Note: the PDK is modified. The flow below ran on ASAP7 with modified .lib files, in which the cells' delays, pin capacitances and power were randomly rescaled. The results are therefore not those of the original ASAP7. The other PDK files (.lef, .gds, wire RC) are unchanged.

==> src/rtl/td4_pkg.sv <==
// Shared opcodes, FSM state encoding and adder operand selects for the TD4 sequencer.
package td4_pkg;

  localparam logic [3:0] OP_ADD_A  = 4'b0000;
  localparam logic [3:0] OP_MOV_AB = 4'b0001;
  localparam logic [3:0] OP_IN_A   = 4'b0010;
  localparam logic [3:0] OP_MOV_A  = 4'b0011;
  localparam logic [3:0] OP_MOV_BA = 4'b0100;
  localparam logic [3:0] OP_ADD_B  = 4'b0101;
  localparam logic [3:0] OP_IN_B   = 4'b0110;
  localparam logic [3:0] OP_MOV_B  = 4'b0111;
  localparam logic [3:0] OP_OUT_B  = 4'b1001;
  localparam logic [3:0] OP_OUT_IM = 4'b1011;
  localparam logic [3:0] OP_JNC    = 4'b1110;
  localparam logic [3:0] OP_JMP    = 4'b1111;

  localparam logic [1:0] SEL_A    = 2'b00;
  localparam logic [1:0] SEL_B    = 2'b01;
  localparam logic [1:0] SEL_IN   = 2'b10;
  localparam logic [1:0] SEL_ZERO = 2'b11;

  typedef enum logic [1:0] {
    ST_RESET = 2'b00,
    ST_FETCH = 2'b01,
    ST_EXEC  = 2'b10,
    ST_STALL = 2'b11
  } state_t;

endpackage

==> src/rtl/td4_decoder.sv <==
// Combinational TD4 instruction decoder: opcode and carry flag in, datapath controls out.
module td4_decoder
  import td4_pkg::*;
(
  input  logic [3:0] opcode,
  input  logic       carry,
  output logic [1:0] sel,
  output logic       imm_en,
  output logic       wr_a,
  output logic       wr_b,
  output logic       wr_out,
  output logic       jump_taken,
  output logic       carry_load
);

  always_comb begin
    sel        = SEL_ZERO;
    imm_en     = 1'b0;
    wr_a       = 1'b0;
    wr_b       = 1'b0;
    wr_out     = 1'b0;
    jump_taken = 1'b0;
    carry_load = 1'b0;
    case (opcode)
      OP_ADD_A:  begin sel = SEL_A;    imm_en = 1'b1; wr_a = 1'b1; carry_load = 1'b1; end
      OP_ADD_B:  begin sel = SEL_B;    imm_en = 1'b1; wr_b = 1'b1; carry_load = 1'b1; end
      OP_MOV_A:  begin sel = SEL_ZERO; imm_en = 1'b1; wr_a = 1'b1; end
      OP_MOV_B:  begin sel = SEL_ZERO; imm_en = 1'b1; wr_b = 1'b1; end
      OP_MOV_AB: begin sel = SEL_B;    wr_a = 1'b1; end
      OP_MOV_BA: begin sel = SEL_A;    wr_b = 1'b1; end
      OP_IN_A:   begin sel = SEL_IN;   wr_a = 1'b1; end
      OP_IN_B:   begin sel = SEL_IN;   wr_b = 1'b1; end
      OP_OUT_B:  begin sel = SEL_B;    wr_out = 1'b1; end
      OP_OUT_IM: begin sel = SEL_ZERO; imm_en = 1'b1; wr_out = 1'b1; end
      OP_JMP:    jump_taken = 1'b1;
      // JNC looks at the flag as it stood before this instruction
      OP_JNC:    jump_taken = ~carry;
      default:   ;
    endcase
  end

endmodule

==> src/rtl/td4_sequencer.sv <==
// TD4 control unit: fetch over req/ack, one-cycle execute, owns pc and carry.
// Optional single-step mode via TD4_SINGLE_STEP_EN (adds the step input and STALL state).
//
// state | meaning
// RESET | just out of reset, moves to FETCH next cycle
// FETCH | imem_req high at imem_addr=pc, waits for imem_ack
// EXEC  | decode ir, pulse write strobe, update pc and carry
// STALL | single-step only: wait for step before next fetch
module td4_sequencer
  import td4_pkg::*;
#(
  parameter int PC_WIDTH   = 4,
  parameter int DATA_WIDTH = 4
) (
  input  logic                  clk,
  input  logic                  rst,
`ifdef TD4_SINGLE_STEP_EN
  input  logic                  step,
`endif
  output logic [PC_WIDTH-1:0]   imem_addr,
  output logic                  imem_req,
  input  logic                  imem_ack,
  input  logic [7:0]            imem_data,
  output logic [1:0]            alu_src_sel,
  output logic [DATA_WIDTH-1:0] imm_o,
  input  logic                  alu_carry,
  output logic                  wr_a,
  output logic                  wr_b,
  output logic                  wr_out,
  output logic [PC_WIDTH-1:0]   pc,
  output logic                  carry,
  output logic [1:0]            state_o
);

  state_t     state;
  logic [7:0] ir;
  logic       exec;
  logic [1:0] dec_sel;
  logic       dec_imm_en;
  logic       dec_wr_a;
  logic       dec_wr_b;
  logic       dec_wr_out;
  logic       dec_jump;
  logic       dec_carry_load;

  td4_decoder u_decoder (
    .opcode     (ir[7:4]),
    .carry      (carry),
    .sel        (dec_sel),
    .imm_en     (dec_imm_en),
    .wr_a       (dec_wr_a),
    .wr_b       (dec_wr_b),
    .wr_out     (dec_wr_out),
    .jump_taken (dec_jump),
    .carry_load (dec_carry_load)
  );

  always_ff @(posedge clk) begin
    if (rst) begin
      state    <= ST_RESET;
      pc       <= '0;
      carry    <= 1'b0;
      imem_req <= 1'b0;
      ir       <= '0;
    end else begin
      case (state)
        ST_RESET: begin
          state    <= ST_FETCH;
          imem_req <= 1'b1;
        end
        ST_FETCH: begin
          if (imem_ack) begin
            ir       <= imem_data;
            state    <= ST_EXEC;
            imem_req <= 1'b0;
          end
        end
        ST_EXEC: begin
          pc    <= dec_jump ? PC_WIDTH'(ir[3:0]) : pc + PC_WIDTH'(1);
          carry <= dec_carry_load & alu_carry;
`ifdef TD4_SINGLE_STEP_EN
          state <= ST_STALL;
`else
          state    <= ST_FETCH;
          imem_req <= 1'b1;
`endif
        end
        ST_STALL: begin
`ifdef TD4_SINGLE_STEP_EN
          if (step) begin
            state    <= ST_FETCH;
            imem_req <= 1'b1;
          end
`else
          state    <= ST_FETCH;
          imem_req <= 1'b1;
`endif
        end
        default: state <= ST_RESET;
      endcase
    end
  end

  // Datapath controls are decoded from the registered ir, so they only change on state edges
  assign exec        = (state == ST_EXEC);
  assign alu_src_sel = exec ? dec_sel : SEL_ZERO;
  assign imm_o       = (exec && dec_imm_en) ? DATA_WIDTH'(ir[3:0]) : '0;
  assign wr_a        = exec & dec_wr_a;
  assign wr_b        = exec & dec_wr_b;
  assign wr_out      = exec & dec_wr_out;
  assign imem_addr   = pc;
  assign state_o     = state;

endmodule

==> config.mk <==
export PLATFORM = asap7
export DESIGN_NAME = td4_sequencer
export DESIGN_NICKNAME = d
export VERILOG_FILES = /design/src/rtl/td4_pkg.sv /design/src/rtl/td4_decoder.sv /design/src/rtl/td4_sequencer.sv
export SDC_FILE = /design/constraint.sdc
export NUM_CORES = 1
export LEC_CHECK = 0
export BUFFER_PORTS_ARGS = -buffer_cell BUFx2_ASAP7_75t_R
export CAP_MARGIN = 20
export CELL_PAD_IN_SITES_DETAIL_PLACEMENT = 2
export CELL_PAD_IN_SITES_GLOBAL_PLACEMENT = 2
export CORE_ASPECT_RATIO = 1.75
export CORE_MARGIN = 1.2
export CORE_UTILIZATION = 32
export CORNER = TC
export CTS_CLUSTER_DIAMETER = 30
export CTS_CLUSTER_SIZE = 20
export DETAILED_ROUTE_END_ITERATION = 8
export MAX_ROUTING_LAYER = M5
export PLACE_DENSITY = 0.88
export RECOVER_POWER = 100
export SLEW_MARGIN = 20
export SYNTH_ARGS = -nofsm -noshare
export SYNTH_HDL_FRONTEND = slang
export SYNTH_SLANG_ARGS = --single-unit
export TC_NLDM_LIB_FILES = /design/modified/asap7sc7p5t_AO_RVT_TT_nldm_211120.lib /design/modified/asap7sc7p5t_INVBUF_RVT_TT_nldm_220122.lib /design/modified/asap7sc7p5t_OA_RVT_TT_nldm_211120.lib /design/modified/asap7sc7p5t_SIMPLE_RVT_TT_nldm_211120.lib /design/modified/asap7sc7p5t_SEQ_RVT_TT_nldm_220123.lib
==> constraint.sdc <==
# times in ps, capacitances in fF
create_clock -name clk -period 305 [get_ports clk]
set_clock_uncertainty 5 [all_clocks]
set_input_delay 61 -clock clk [delete_from_list [all_inputs] [get_ports clk]]
set_output_delay 61 -clock clk [all_outputs]
set_load 0.5 [all_outputs]
==> asap7_excerpts/config.mk <==
# From asap7/config.mk (excerpt)
# The design's config.mk overrides what is set with ?=.
export DONT_USE_CELLS          = *x1p*_ASAP7* *xp*_ASAP7*
export DONT_USE_CELLS          += SDF* ICG*
export PLACE_DENSITY ?= 0.60
export MIN_ROUTING_LAYER       ?= M2
export MIN_CLK_ROUTING_LAYER   ?= M4
export MAX_ROUTING_LAYER       ?= M7
==> asap7_excerpts/tech.lef <==
# From asap7/lef/asap7_tech_1x_201209.lef (excerpt)
LAYER M1
  TYPE ROUTING ;
  DIRECTION VERTICAL ;
  PITCH 0.036 ;
  WIDTH 0.018 ;
END M1
LAYER M2
  TYPE ROUTING ;
  DIRECTION HORIZONTAL ;
  WIDTH 0.018 ;
  PITCH 0.045 0.036 ;
END M2
LAYER M3
  TYPE ROUTING ;
  DIRECTION VERTICAL ;
  PITCH 0.036 ;
  WIDTH 0.018 ;
END M3
LAYER M4
  TYPE ROUTING ;
  DIRECTION HORIZONTAL ;
  PITCH 0.048 ;
  WIDTH 0.024 ;
END M4
LAYER M5
  TYPE ROUTING ;
  DIRECTION VERTICAL ;
  PITCH 0.048 ;
  WIDTH 0.024 ;
END M5
LAYER M6
  TYPE ROUTING ;
  DIRECTION HORIZONTAL ;
  PITCH 0.064 ;
  WIDTH 0.032 ;
END M6
LAYER M7
  TYPE ROUTING ;
  DIRECTION VERTICAL ;
  PITCH 0.064 ;
  WIDTH 0.032 ;
  TYPE ROUTING ;
  DIRECTION VERTICAL ;
END M7
# From asap7/lef/asap7sc7p5t_28_R_1x_220121a.lef (excerpt)
SITE asap7sc7p5t
  CLASS CORE ;
  SIZE 0.054 BY 0.270 ;
END asap7sc7p5t
==> asap7_excerpts/setRC.tcl <==
# From asap7/setRC.tcl (excerpt)
# Resistance in kohm and capacitance in fF, per um of wire. Final timing uses extracted values instead.
set_layer_rc -layer M2 -resistance 4.62311E-02 -capacitance 1.84542E-01
set_layer_rc -layer M3 -resistance 3.63251E-02 -capacitance 1.53955E-01
set_layer_rc -layer M4 -resistance 2.03083E-02 -capacitance 1.89434E-01
set_layer_rc -layer M5 -resistance 1.93005E-02 -capacitance 1.71593E-01
set_layer_rc -layer M6 -resistance 1.18619E-02 -capacitance 1.76146E-01
set_layer_rc -layer M7 -resistance 1.25311E-02 -capacitance 1.47030E-01
set_wire_rc -signal -resistance 3.23151E-02 -capacitance 1.73323E-01
set_wire_rc -clock -resistance 5.13971E-02 -capacitance 1.44549E-01
==> asap7_excerpts/modified/cells.lib <==
/* modified .lib (not the original values) */
/* An excerpt, not the whole library; the values are the modified ones that the flow read. Cells:
   for some kinds of gate, the type with the most instances after synthesis (run 1). It also covers
   part of the worst setup path after synthesis (run 1). Delay tables are given for some arcs of
   that path, cut to the rows and columns near its slews and loads. Further tables are examples,
   with their first few index points only. Units and nominal conditions, the same in each file, are
   given once. Other cells, attributes and tables are omitted. */
/* /design/modified/asap7sc7p5t_AO_RVT_TT_nldm_211120.lib (modified) */
library (asap7sc7p5t_AO_RVT_TT_nldm_211120) {
  delay_model : table_lookup;
  capacitive_load_unit (1,ff);
  leakage_power_unit : "1pW";
  time_unit : "1ps";
  voltage_unit : "1V";
  input_threshold_pct_fall : 50;
  input_threshold_pct_rise : 50;
  nom_voltage : 0.7;
  output_threshold_pct_fall : 50;
  output_threshold_pct_rise : 50;
  slew_lower_threshold_pct_fall : 10;
  slew_lower_threshold_pct_rise : 10;
  slew_upper_threshold_pct_fall : 90;
  slew_upper_threshold_pct_rise : 90;
  lu_table_template (delay_template_7x7_x1) {
    variable_1 : input_net_transition;
    variable_2 : total_output_net_capacitance;
  }
  power_lut_template (power_template_7x7_x1) {
    variable_1 : input_transition_time;
    variable_2 : total_output_net_capacitance;
  }
  cell (AO22x2_ASAP7_75t_R) {
    area : 0.1458;
    leakage_power () {
      value : 169.055;
    }
    pin (Y) {
      direction : output;
      function : "(A1 * A2) + (B1 * B2)";
      timing () {
        related_pin : "A1";
        timing_sense : positive_unate;
        timing_type : combinational;
        cell_rise (delay_template_7x7_x1) {
          index_1 ("5, 10, 20");
          index_2 ("1.44, 2.88");
          values ( \
            "19.9836, 23.4245", \
            "21.0552, 24.4931", \
            "23.1863, 26.619" \
          );
        }
      }
      internal_power () {
        related_pin : "B2";
        when : "(!A1 * !A2 * B1)";
        rise_power (power_template_7x7_x1) {
          index_1 ("5, 10");
          index_2 ("1.44, 2.88");
          values ( \
            "0.169934, 0.178239", \
            "0.165971, 0.173713" \
          );
        }
      }
    }
    pin (A1) {
      direction : input;
      capacitance : 0.489786;
      rise_capacitance : 0.489786;
      fall_capacitance : 0.488782;
    }
    pin (A2) {
      direction : input;
      capacitance : 0.536331;
      rise_capacitance : 0.530031;
      fall_capacitance : 0.536331;
    }
    pin (B1) {
      direction : input;
      capacitance : 0.524265;
      rise_capacitance : 0.524265;
      fall_capacitance : 0.516234;
    }
    pin (B2) {
      direction : input;
      capacitance : 0.561495;
      rise_capacitance : 0.561467;
      fall_capacitance : 0.561495;
    }
  }
}
/* /design/modified/asap7sc7p5t_INVBUF_RVT_TT_nldm_220122.lib (modified) */
library (asap7sc7p5t_INVBUF_RVT_TT_nldm_211120) {
  lu_table_template (delay_template_7x7_x1) {
    variable_1 : input_net_transition;
    variable_2 : total_output_net_capacitance;
  }
  cell (BUFx2_ASAP7_75t_R) {
    area : 0.0729;
    leakage_power () {
      value : 125.512;
    }
    pin (Y) {
      direction : output;
      function : "A";
    }
    pin (A) {
      direction : input;
      capacitance : 0.427423;
      rise_capacitance : 0.427423;
      fall_capacitance : 0.427384;
    }
  }
  cell (BUFx6f_ASAP7_75t_R) {
    area : 0.1458;
    pin (Y) {
      direction : output;
      function : "A";
      timing () {
        related_pin : "A";
        timing_sense : positive_unate;
        timing_type : combinational;
        cell_rise (delay_template_7x7_x1) {
          index_1 ("5, 10, 20");
          index_2 ("2.88, 5.76, 11.52");
          values ( \
            "12.1918, 14.2016, 17.7312", \
            "13.6285, 15.6342, 19.1688", \
            "16.3722, 18.3697, 21.8897" \
          );
        }
      }
    }
    pin (A) {
      direction : input;
      capacitance : 0.962296;
      rise_capacitance : 0.961352;
      fall_capacitance : 0.962296;
    }
  }
  cell (INVx1_ASAP7_75t_R) {
    area : 0.04374;
    leakage_power () {
      value : 71.6223;
    }
    pin (Y) {
      direction : output;
      function : "!A";
      timing () {
        related_pin : "A";
        timing_sense : negative_unate;
        timing_type : combinational;
        cell_fall (delay_template_7x7_x1) {
          index_1 ("5, 10");
          index_2 ("1.44, 2.88, 5.76");
          values ( \
            "7.72452, 12.0319, 20.6298", \
            "9.34683, 13.6499, 22.2173" \
          );
        }
      }
    }
    pin (A) {
      direction : input;
      capacitance : 0.508341;
      rise_capacitance : 0.508341;
      fall_capacitance : 0.508111;
    }
  }
}
/* /design/modified/asap7sc7p5t_OA_RVT_TT_nldm_211120.lib (modified) */
library (asap7sc7p5t_OA_RVT_TT_nldm_211120) {
  lu_table_template (delay_template_7x7_x1) {
    variable_1 : input_net_transition;
    variable_2 : total_output_net_capacitance;
  }
  power_lut_template (power_template_7x7_x1) {
    variable_1 : input_transition_time;
    variable_2 : total_output_net_capacitance;
  }
  cell (OA211x2_ASAP7_75t_R) {
    area : 0.11664;
    leakage_power () {
      value : 169.537;
    }
    pin (Y) {
      direction : output;
      function : "(A1 * B * C) + (A2 * B * C)";
      timing () {
        related_pin : "A1";
        timing_sense : positive_unate;
        timing_type : combinational;
        cell_fall (delay_template_7x7_x1) {
          index_1 ("5, 10, 20");
          index_2 ("1.44, 2.88");
          values ( \
            "28.8414, 32.4464", \
            "29.9424, 33.5204", \
            "32.0741, 35.6711" \
          );
        }
      }
      internal_power () {
        related_pin : "C";
        when : "(!A1 * A2 * B)";
        rise_power (power_template_7x7_x1) {
          index_1 ("5, 10");
          index_2 ("1.44, 2.88");
          values ( \
            "0.193398, 0.199751", \
            "0.191372, 0.197868" \
          );
        }
      }
    }
    pin (A1) {
      direction : input;
      capacitance : 0.527139;
      rise_capacitance : 0.521773;
      fall_capacitance : 0.527139;
    }
    pin (A2) {
      direction : input;
      capacitance : 0.558261;
      rise_capacitance : 0.557983;
      fall_capacitance : 0.558261;
    }
    pin (B) {
      direction : input;
      capacitance : 0.425317;
      rise_capacitance : 0.425317;
      fall_capacitance : 0.418553;
    }
    pin (C) {
      direction : input;
      capacitance : 0.43681;
      rise_capacitance : 0.43681;
      fall_capacitance : 0.427524;
    }
  }
  cell (OA21x2_ASAP7_75t_R) {
    area : 0.10206;
    pin (Y) {
      direction : output;
      function : "(A1 * B) + (A2 * B)";
      timing () {
        related_pin : "A2";
        timing_sense : positive_unate;
        timing_type : combinational;
        cell_fall (delay_template_7x7_x1) {
          index_1 ("5, 10, 20");
          index_2 ("1.44, 2.88");
          values ( \
            "21.6121, 24.7546", \
            "22.8526, 26.0053", \
            "25.7197, 28.8712" \
          );
        }
      }
    }
    pin (A1) {
      direction : input;
      capacitance : 0.599059;
      rise_capacitance : 0.590917;
      fall_capacitance : 0.599059;
    }
    pin (A2) {
      direction : input;
      capacitance : 0.631682;
      rise_capacitance : 0.630638;
      fall_capacitance : 0.631682;
    }
    pin (B) {
      direction : input;
      capacitance : 0.618466;
      rise_capacitance : 0.618466;
      fall_capacitance : 0.61032;
    }
  }
}
/* /design/modified/asap7sc7p5t_SIMPLE_RVT_TT_nldm_211120.lib (modified) */
library (asap7sc7p5t_SIMPLE_RVT_TT_nldm_211120) {
  lu_table_template (delay_template_7x7_x1) {
    variable_1 : input_net_transition;
    variable_2 : total_output_net_capacitance;
  }
  cell (AND2x2_ASAP7_75t_R) {
    area : 0.08748;
    pin (Y) {
      direction : output;
      function : "(A * B)";
      timing () {
        related_pin : "B";
        timing_sense : positive_unate;
        timing_type : combinational;
        cell_fall (delay_template_7x7_x1) {
          index_1 ("10, 20");
          index_2 ("1.44, 2.88");
          values ( \
            "14.4885, 16.6667", \
            "17.0607, 19.2247" \
          );
        }
      }
    }
    pin (A) {
      direction : input;
      capacitance : 0.410827;
      rise_capacitance : 0.410827;
      fall_capacitance : 0.399588;
    }
    pin (B) {
      direction : input;
      capacitance : 0.447374;
      rise_capacitance : 0.447121;
      fall_capacitance : 0.447374;
    }
  }
  cell (AND3x1_ASAP7_75t_R) {
    area : 0.08748;
    leakage_power () {
      value : 78.5928;
    }
    pin (Y) {
      direction : output;
      function : "(A * B * C)";
    }
    pin (A) {
      direction : input;
      capacitance : 0.501292;
      rise_capacitance : 0.500737;
      fall_capacitance : 0.501292;
    }
    pin (B) {
      direction : input;
      capacitance : 0.470063;
      rise_capacitance : 0.470063;
      fall_capacitance : 0.459936;
    }
    pin (C) {
      direction : input;
      capacitance : 0.469446;
      rise_capacitance : 0.469446;
      fall_capacitance : 0.458385;
    }
  }
  cell (NAND2x1_ASAP7_75t_R) {
    area : 0.08748;
    leakage_power () {
      value : 83.0243;
    }
    pin (Y) {
      direction : output;
      function : "(!A) + (!B)";
      timing () {
        related_pin : "A";
        timing_sense : negative_unate;
        timing_type : combinational;
        cell_rise (delay_template_7x7_x1) {
          index_1 ("5, 10");
          index_2 ("0.72, 1.44");
          values ( \
            "7.99037, 10.2728", \
            "9.31123, 11.6686" \
          );
        }
      }
    }
    pin (A) {
      direction : input;
      capacitance : 0.980281;
      rise_capacitance : 0.980281;
      fall_capacitance : 0.944431;
    }
    pin (B) {
      direction : input;
      capacitance : 0.980428;
      rise_capacitance : 0.978955;
      fall_capacitance : 0.980428;
    }
  }
  cell (NOR2x1_ASAP7_75t_R) {
    area : 0.08748;
    leakage_power () {
      value : 90.2691;
    }
    pin (Y) {
      direction : output;
      function : "(!A * !B)";
      timing () {
        related_pin : "A";
        timing_sense : negative_unate;
        timing_type : combinational;
        cell_rise (delay_template_7x7_x1) {
          index_1 ("5, 10");
          index_2 ("0.72, 1.44");
          values ( \
            "9.11622, 11.872", \
            "10.5931, 13.3707" \
          );
        }
      }
    }
    pin (A) {
      direction : input;
      capacitance : 1.02139;
      rise_capacitance : 0.983018;
      fall_capacitance : 1.02139;
    }
    pin (B) {
      direction : input;
      capacitance : 1.03752;
      rise_capacitance : 1.03752;
      fall_capacitance : 1.035;
    }
  }
  cell (OR3x1_ASAP7_75t_R) {
    area : 0.08748;
    leakage_power () {
      value : 91.8714;
    }
    pin (Y) {
      direction : output;
      function : "(A) + (B) + (C)";
      timing () {
        related_pin : "A";
        timing_sense : positive_unate;
        timing_type : combinational;
        cell_rise (delay_template_7x7_x1) {
          index_1 ("5, 10");
          index_2 ("0.72, 1.44");
          values ( \
            "11.8412, 14.5648", \
            "13.3326, 16.0511" \
          );
        }
      }
    }
    pin (A) {
      direction : input;
      capacitance : 0.627;
      rise_capacitance : 0.627;
      fall_capacitance : 0.624777;
    }
    pin (B) {
      direction : input;
      capacitance : 0.586246;
      rise_capacitance : 0.574248;
      fall_capacitance : 0.586246;
    }
    pin (C) {
      direction : input;
      capacitance : 0.586549;
      rise_capacitance : 0.573431;
      fall_capacitance : 0.586549;
    }
  }
  cell (XNOR2x2_ASAP7_75t_R) {
    area : 0.16038;
    leakage_power () {
      value : 245.998;
    }
    pin (Y) {
      direction : output;
      function : "(A * B) + (!A * !B)";
      timing () {
        related_pin : "A";
        timing_sense : positive_unate;
        timing_type : combinational;
        when : "B";
        cell_rise (delay_template_7x7_x1) {
          index_1 ("5, 10, 20");
          index_2 ("1.44, 2.88");
          values ( \
            "16.3112, 19.0639", \
            "17.1712, 19.9236", \
            "18.8458, 21.589" \
          );
        }
      }
    }
    pin (A) {
      direction : input;
      capacitance : 0.982382;
      rise_capacitance : 0.978077;
      fall_capacitance : 0.982382;
    }
    pin (B) {
      direction : input;
      capacitance : 0.949751;
      rise_capacitance : 0.949751;
      fall_capacitance : 0.844128;
    }
  }
}
/* /design/modified/asap7sc7p5t_SEQ_RVT_TT_nldm_220123.lib (modified) */
library (asap7sc7p5t_SEQ_RVT_TT_nldm_220123) {
  lu_table_template (delay_template_7x7) {
    variable_1 : input_net_transition;
    variable_2 : total_output_net_capacitance;
  }
  power_lut_template (passive_power_template_7x1) {
    variable_1 : input_transition_time;
  }
  cell (DFFHQNx1_ASAP7_75t_R) {
    area : 0.2916;
    leakage_power () {
      value : 284.874;
    }
    pin (QN) {
      direction : output;
      function : "IQN";
      timing () {
        related_pin : "CLK";
        timing_sense : non_unate;
        timing_type : rising_edge;
        cell_rise (delay_template_7x7) {
          index_1 ("5, 10");
          index_2 ("0.72, 1.44, 2.88");
          values ( \
            "30.0068, 33.1254, 38.2047", \
            "31.1112, 34.2334, 39.3138" \
          );
        }
      }
    }
    pin (CLK) {
      direction : input;
      capacitance : 0.370294;
      rise_capacitance : 0.370084;
      fall_capacitance : 0.370294;
      internal_power () {
        when : "(!D * !QN)";
        fall_power (passive_power_template_7x1) {
          index_1 ("5, 10");
          values ( \
            "0.791895, 0.787159" \
          );
        }
      }
    }
    pin (D) {
      direction : input;
      capacitance : 0.435881;
      rise_capacitance : 0.435881;
      fall_capacitance : 0.433451;
    }
    ff (IQN,IQNN) {
      clocked_on : "CLK";
      next_state : "!D";
    }
  }
}
(results with the modified .lib)
## Cells and area after synthesis (run 1), for the excerpt's cell types

Instances and area:

| cell | count | total area (um^2) |
|---|---|---|
| DFFHQNx1 | 15 | 4.374 |
| INVx1 | 15 | 0.656 |
| AO22x2 | 8 | 1.166 |
| OA211x2 | 6 | 0.700 |
| AND3x1 | 6 | 0.525 |
| BUFx2 | 6 | 0.437 |
| AND2x2 | 4 | 0.350 |
| OR3x1 | 4 | 0.350 |
| OA21x2 | 3 | 0.306 |
| NOR2x1 | 3 | 0.262 |
| NAND2x1 | 2 | 0.175 |
| XNOR2x2 | 1 | 0.160 |
| BUFx6f | 1 | 0.146 |
| types not in the excerpt (14) | 24 | 2.537 |
| total | 98 | 12.145 |

## Slew, load and delay along the worst setup path after synthesis (run 1)

Ideal clock, no wire load.

| start of the path | value |
|---|---|
| path kind | register to output |
| launch clock arrival | 0.0 ps |

Arcs:

| cell | pins | edge in and out | input slew (ps) | output load (fF) | arc delay (ps) | output arrival (ps) |
|---|---|---|---|---|---|---|
| DFFHQNx1 | CLK -> QN | rise -> rise | 0.0 | 0.96 | 29.9 | 29.9 |
| BUFx6f | A -> Y | rise -> rise | 12.9 | 4.44 | 15.5 | 45.5 |
| INVx1 | A -> Y | rise -> fall | 9.1 | 1.47 | 9.1 | 54.6 |
| AND2x2 | B -> Y | fall -> fall | 11.2 | 0.63 | 13.6 | 68.2 |
| OA21x2 | A2 -> Y | fall -> fall | 5.2 | 2.11 | 23.1 | 91.3 |
| OA211x2 | A1 -> Y | fall -> fall | 12.4 | 0.50 | 28.1 | 119.4 |

| end of the path | value |
|---|---|
| arrival | 119.4 ps |
| required time | 239.0 ps |
| path slack | 119.6 ps |

(results with the modified .lib)
==> summary.md, run 1 <==
The share of cells above drive strength 1 came out at 47.6%. In this run, post-CTS repair resized a total of 0 instances. The floorplan step defined a die boundary enclosing 74.5 um^2. For the worst setup path, the data arrival time is 185 ps.

The total clock sinks was 15. The logs give 0 for the antenna cell count and 36.0% for the share of synthesized area occupied by flip-flops and latches. The number of nets in the synthesized netlist is 110.

VDD sags by at most 0.00182 V. Max-cap violations in this run came to 0. The worst path uses 82.4% of the clock period.

The floorplan step defined a core boundary enclosing 35.9 um^2. The run gives 133 ps as the internal reg-to-reg setup slack. Highest fanout seen on the critical path: 8.

For this design the top-level I/O count stands at 33. The tools report the number of levels in the clock H-tree as 1. The worst path needs 251 ps of the cycle, external delays included. The portion of synthesized cell area occupied by the leading cell type was 36.0%; the number of buffers added by the clock tree synthesis step was 3.

The library cell used most frequently in the layout, excluding fill and tap cells, is BUFx2_ASAP7_75t_R. The cell area after synthesis is 12.1 um^2, and the number of hold buffers added after cts is 0. The global-route wire length before repair is 475 um. The category of the critical setup timing path is reg2out. The cell family contributing the most delay on the critical path is compound AO/OA/AOI/OAI gates. After clock tree synthesis, the clock-pin slew on the worst setup and hold paths is 21 ps. The pre-antenna-repair detailed-routing pass consisted of 3 iterations.

No sink is reached through more buffers than the 2 on the longest clock path. For the final routed database, the setup TNS stands at 0 ps. Walking the worst path, the cells encountered are INVx1 -> AND2x2 -> OA21x2 -> OA211x2 -> BUFx2.

The largest stage delay on the critical path was 48 ps. Net switching power of the design: 0.0280 mW. The tools report the routability-driven placement congestion ratio as 0.509. The biggest area contributor in the post-synthesis netlist is DFFHQNx1_ASAP7_75t_R.

The register bit total from synthesis came out at 15. Path type of the worst min-delay path: in2reg. The floorplan die width works out to 7.06 um. Setup repair after global routing left no endpoint under its margin. The cell sitting at the root of the clock tree is a BUFx2_ASAP7_75t_R.

The internal power component was 0.106 mW; the worst path buffer plus inverter count was 2. The run gives 14.2 nW as the leakage power total. TritonCTS built the clock tree.

After synthesis, the cell types taking the most area are DFFHQNx1_ASAP7_75t_R 36%, AO22x2_ASAP7_75t_R 9.6%, OA211x2_ASAP7_75t_R 5.8%, INVx1_ASAP7_75t_R 5.4%, AND3x1_ASAP7_75t_R 4.3%. After detailed routing, the number of remaining DRC violations is 0. Summing internal, switching and leakage power gives 0.134 mW. The nature of the critical path endpoint was an output pin. The type of origin of the critical path is a flop. In the layout the commonest cells are 35 x BUFx2_ASAP7_75t_R, 17 x INVx1_ASAP7_75t_R, 15 x DFFHQNx1_ASAP7_75t_R, 8 x AO22x2_ASAP7_75t_R. Sequential cell fraction of total power: 65.9%. Buffers placed on the I/O ports in this run total 32.

Per report_power, the combinational group accounts for 14.0% of the total. Setup violations remaining at the end of the flow were counted as 0. Synthesis handed over a netlist of 98 instances.

Synthesis-to-layout area growth: 27.9%. The final-report hold violation count is 0, and the number of global-route vias before repair is 1037. Detailed placement ended at an HPWL of 258 um.

The starting density of the core was 33.8%. The headroom to the max-slew limit was 83.0%. For the overall routed net length, the log shows 300 um. The chip height was 10.6 um; the worst slack at placement was 91.8 ps. The flow ran to the end, and the final reports show no timing, DRC or antenna violations. For the number of DRC markers in iteration 0, the log shows 17. Total power density per cell area: 8630 mW/mm^2. For this run, the post-layout net count is 137. The mean area per synthesized cell is 0.124 um^2.

The global route total overflow is 0. At the worst endpoint, the required time is 239 ps. The via count normalized by instance count is 5.23, and the transition at the pin with the smallest max-transition slack is 54.3 ps. The post-detailed-route wirelength per cell is 1.65 um, and the least setup slack across all paths after layout is 53.6 ps.

The count of buffers added by post-CTS timing repair for setup was 0; the count of vias placed by the detailed router was 952. The clock network is responsible for 20.1% of the overall power. The largest net degree at the start of global routing came out at 10. Net switching is 20.9% of the power. Based on the critical path, the design can be clocked at up to 3.98 GHz. Hold timing on the final database bottoms out at a slack of 36.8 ps.

For the final antenna-violating net count, the log shows 0. The count of final max-slew check failures was 0; the count of cell types in the netlist was 27. The warning count from the yosys run came out at 1.

In the global route stage, overall resource usage came out at 6.55%. The cell row count is 29. The clock network latency to the later pin of the worst-skew pair came out at 33 ps.

Worst-path cell with the longest stage delay: DFFHQNx1_ASAP7_75t_R.
-- synth_stat cells, drive strengths merged --
cell type / instances
INV: 17
DFFHQN: 15
BUF: 10
AO22: 9
AND3: 6
AO21: 6
OA211: 6
AND2: 4
AND4: 4
OR3: 4
NOR2: 3
OA21: 3
AOI21: 2
NAND2: 2
OR4: 2
AND5: 1
AOI211: 1
AOI22: 1
NAND3: 1
XNOR2: 1
-- metal layers --
layer | part of all wire (%) | track usage (%) | up-vias | wire, um
M7 | 0 | - | - | 0
M6 | 0 | - | 0 | 0
M5 | 6.7 | 2.73 | 0 | 20
M4 | 4.7 | 1.85 | 22 | 14
M3 | 56 | 11.7 | 42 | 168
M2 | 32 | 8.01 | 499 | 96
M1 | - | - | 389 | -
-- final cells by class --
type                       count  area, um^2
inverter                      17       0.744
multi-input combinational     56        6.11
fill                         250        20.4
clock buffer                   3       0.219
timing repair buffer          32        2.33
sequential                    15        4.37
tap                           58        1.69
clock inverter                 1      0.0583
-- state kept, by name, summed over array words and instances (netlist names) --
signal / cells
state_o: 2
imem_addr: 4
carry: 1
ir: 8
-- power by group through the flow --
stage               combinational (mW)  sequential [mW]  clock (mW)
global placement                0.0185           0.0914           0
floorplan                       0.0157           0.0898           0
finish                          0.0187           0.0883      0.0269
detailed placement              0.0189           0.0915           0
global route                    0.0198           0.0884      0.0296
CTS                             0.0189           0.0884      0.0275
-- stage by stage --
stage | utilization (%) | cells | cell area (um^2)
2_1_floorplan | - | 98 | 12.1
3_3_place_gp | 42.6 | 178 | 15.3
3_5_place_dp | 42.6 | 178 | 15.3
4_1_cts | 43.3 | 182 | 15.6
5_1_grt | 43.2 | 182 | 15.5
6_report | 43.2 | 182 | 15.5
-- worst reg2reg max path: stages, from the launching register on --
cell and delay [ps]:
DFFHQNx1_ASAP7_75t_R 46, OR3x1_ASAP7_75t_R 34, AO21x1_ASAP7_75t_R 32, OA211x2_ASAP7_75t_R 34, AOI211x1_ASAP7_75t_R 12
-- cell families (layout without fill, tap and decap cells) --
group,after synthesis,count (layout),synth area share [%]
compound gates,28,28,28.0
simple gates,27,27,21.1
buf+inv,27,53,13.6
flops,15,15,36.0
xor+xnor,1,1,1.32
-- final timing paths --
kind,startpoint,to,cells past startpoint
min reg2reg,imem_addr[3],imem_addr[3],2
max,ir[6],imm_o[1],5
max reg2reg,ir[6],imem_addr[0],4
min,rst,imem_addr[1],2
No activity file was read; power rests on OpenSTA's default activity.
==> run 2: changes to the inputs <==
CORE_UTILIZATION = 30   (was 32)
PLACE_DENSITY = 0.84   (was 0.88)
clock period = 247 ps   (was 305 ps; I/O delays follow)
(results with the modified .lib)
==> summary.md, run 2 (same netlist as run 1, synthesis figures left out) <==
For the number of DRC markers in iteration 0, the log shows 12 (-5). The run finished with clean final reports. Routability-driven placement congestion ratio: 0.495 (-2.8%). The cell area reported after detailed placement was 15.4 um^2 (+0.38%); the number of ports placed on the die boundary was 33 (unchanged). The number of logic stages on the critical path including buffering came out at 5 (unchanged). The number of buffers added by the clock tree synthesis step is 3 (unchanged). The internal reg-to-reg setup slack came out at 75 ps (-58 ps). For the required time of the worst setup path, the log shows 193 ps (-46 ps). For the count of final max-slew check failures, the log shows 0 (unchanged). In this run the critical register-to-register path is launched from ir[6]. The tools report the number of levels in the clock H-tree as 1 (unchanged). STA classifies the critical path endpoint as an output pin. After layout, the worst path uses 95.2% of the clock period. On the critical path, the stage with the largest delay is an instance of DFFHQNx2_ASAP7_75t_R. The register bank with the most flops was ir. The critical path goes through INVx1 -> AND2x2 -> OA21x2 -> OA211x2 -> BUFx2. The largest stage delay on the critical path works out to 46 ps (-2 ps).

The tools report the die outline area as 78.0 um^2 (+4.7%). The number of DRC violations after detailed routing is 0 (unchanged). The length in cells of the worst reg-to-reg path was 4 (unchanged); the arrival time at the worst endpoint was 181 ps (-5 ps). The number of hold buffers added after cts is 0 (unchanged), and the floorplan die width is 7.21 um (+2.2%). The number of buffers on the longest clock path is 2 (unchanged), and the number of global-route vias before repair is 1028 (-0.87%). The via count normalized by instance count was 5.33 (+1.9%). The overall routing resource usage came out at 6.25% (-0.30 points). The leakage power total is 14.3 nW (+0.46%).

The total number of nets in the final design is 137 (unchanged). Broken down by cell family, the worst path's largest delay share belongs to compound AO/OA/AOI/OAI gates. The highest fanout seen on the critical path was 8 (unchanged); the maximum clock frequency was 4.25 GHz. The antenna cell count is 0 (unchanged). The number of instances resized during post-cts repair is 0 (unchanged), and the post-detailed-route wirelength per cell is 1.65 um (+0.23%). Compared with the post-synthesis result, the final layout area differs by 28.5%.

Global route total overflow: 0 (unchanged). The logs give 0 (unchanged) for the count of buffers added by post-CTS timing repair for setup and 981 (+3.0%) for the count of vias placed by the detailed router. The count of endpoints failing setup in the final report was 0 (unchanged); the filler cell count in the final layout was 268 (+7.2%). For the total clock sinks, the log shows 15 (unchanged). Total power density per cell area: 10600 mW/mm^2 (+23%). The worst setup path is launched from a flop. Clock network latency to the later pin of the worst-skew pair: 34 ps (about the same). The sequential standard cell area came out at 4.39 um^2 (+0.33%).

The run gives 463 um (-2.5%) as the global-route wire length before repair. Setup TNS after final layout: 0 ps (unchanged). The multi-input logic area is 6.11 um^2 (unchanged), and the starting density of the core is 31.6% (-2.2 points). The transition at the pin with the smallest max-transition slack came out at 56.5 ps (+2.25 ps).

The tools report the half-perimeter wire length after detailed placement as 256 um (-0.66%). The startpoint identified for the worst hold timing path is rst. The number of flip-flops under the largest register name was 8 (unchanged). Area of all placed cells without fillers: 15.6 um^2 (+0.47%). The logs give 10 (unchanged) for the largest net degree at the start of global routing and 304 um (+1.3%) for the overall routed net length. The clock-pin slew on the worst setup and hold paths works out to 22 ps (about the same). The number of buffers added on ports is 32 (unchanged). The share of cells above drive strength 1 is 48.4% (+0.81 points). The cell row count came out at 30 (+3.4%). The tools report the number of iterations in the first detailed-routing pass as 2 (-1).

The setup path with the least slack is of type reg2out. The commonest non-fill, non-tap cell in the layout is BUFx2_ASAP7_75t_R. The logs give 0 (unchanged) for the final-report hold violation count and 0 (unchanged) for the final antenna-violating net count. In this run the critical register-to-register path is captured at imem_addr[0]. Path type of the worst min-delay path: in2reg. Root buffer cell: BUFx2_ASAP7_75t_R.

The path with the worst hold slack has its endpoint at imem_addr[1]. The worst path buffer plus inverter count was 2 (unchanged); the worst hold path cell count was 2 (unchanged). The clock period could shrink to 235 ps.

The logs give 82.3% (-0.70 points) for the headroom to the max-slew limit and 38.5 um^2 (+7.1%) for the core area. TritonCTS built the clock tree. The top cell types in the final layout, fill and taps aside, are 35 x BUFx2_ASAP7_75t_R, 17 x INVx1_ASAP7_75t_R, 14 x DFFHQNx1_ASAP7_75t_R, 8 x AO22x2_ASAP7_75t_R. The run gives 0.00391 V (+120%) as the highest ir drop seen on vdd. Setup repair after global routing left no endpoint under its margin. The chip height was 10.8 um (+2.5%).

The number of max-cap violations came out at 0 (unchanged).
-- run 2: cell types whose count changed in the layout (fill, tap and decap cells not counted) --
| cell | delta |
|---|---|
| DFFHQNx1_ASAP7_75t_R | -1 |
| DFFHQNx2_ASAP7_75t_R | +1 |
-- run 2: how the worst max path moves through the flow --
| stage | slack [ps] | from | endpoint |
|---|---|---|---|
| floorplan | 73 | ir[6] | imm_o[0] |
| global placement | 49 | ir[6] | imm_o[1] |
| detailed placement | 45 | ir[6] | imm_o[0] |
| CTS | 6 | ir[6] | imm_o[0] |
| global route | 5 | ir[6] | imm_o[0] |
| finish | 12 | ir[6] | imm_o[0] |
-- run 2: report_power, final --
part           internal (mW)  switching, mW  leakage [nW]
Clock                 0.0131         0.0207         0.260
Combinational         0.0124         0.0105          9.81
Sequential             0.105        0.00378          4.20
-- run 2: through the flow --
step | std cells | hold WS, ps | setup slack [ps] | util (%) | total power [mW]
6_report | 184 | 23.5 | 12.0 | 40.5 | 0.166
5_1_grt | 184 | 22.7 | 5.45 | 40.5 | 0.169
4_1_cts | 184 | 23.9 | 6.00 | 40.6 | 0.166
3_5_place_dp | 180 | 43.7 | 45.0 | 39.9 | 0.136
3_3_place_gp | 180 | 41.6 | 49.5 | 39.9 | 0.136
2_1_floorplan | 98 | 40.3 | 73.2 | - | 0.130
-- run 2: metal layers --
| layer | share of wire, % | routed length (um) | track usage [%] | vias up |
|---|---|---|---|---|
| M5 | 6.6 | 20 | 2.57 | 0 |
| M4 | 6.3 | 19 | 1.97 | 22 |
| M7 | 0 | 0 | - | - |
| M3 | 52 | 157 | 10.8 | 42 |
| M2 | 35 | 106 | 7.86 | 528 |
| M6 | 0 | 0 | - | 0 |
| M1 | - | - | - | 389 |
-- run 2: final cells by class --
type                    count  share of cell area [%]
clock buffers               3                    1.40
clock inverters             1                   0.374
inverters                  17                    4.77
multi-input cells          56                    39.2
flip-flops and latches     15                    28.1
well taps                  60                    11.2
repair buffers             32                    15.0
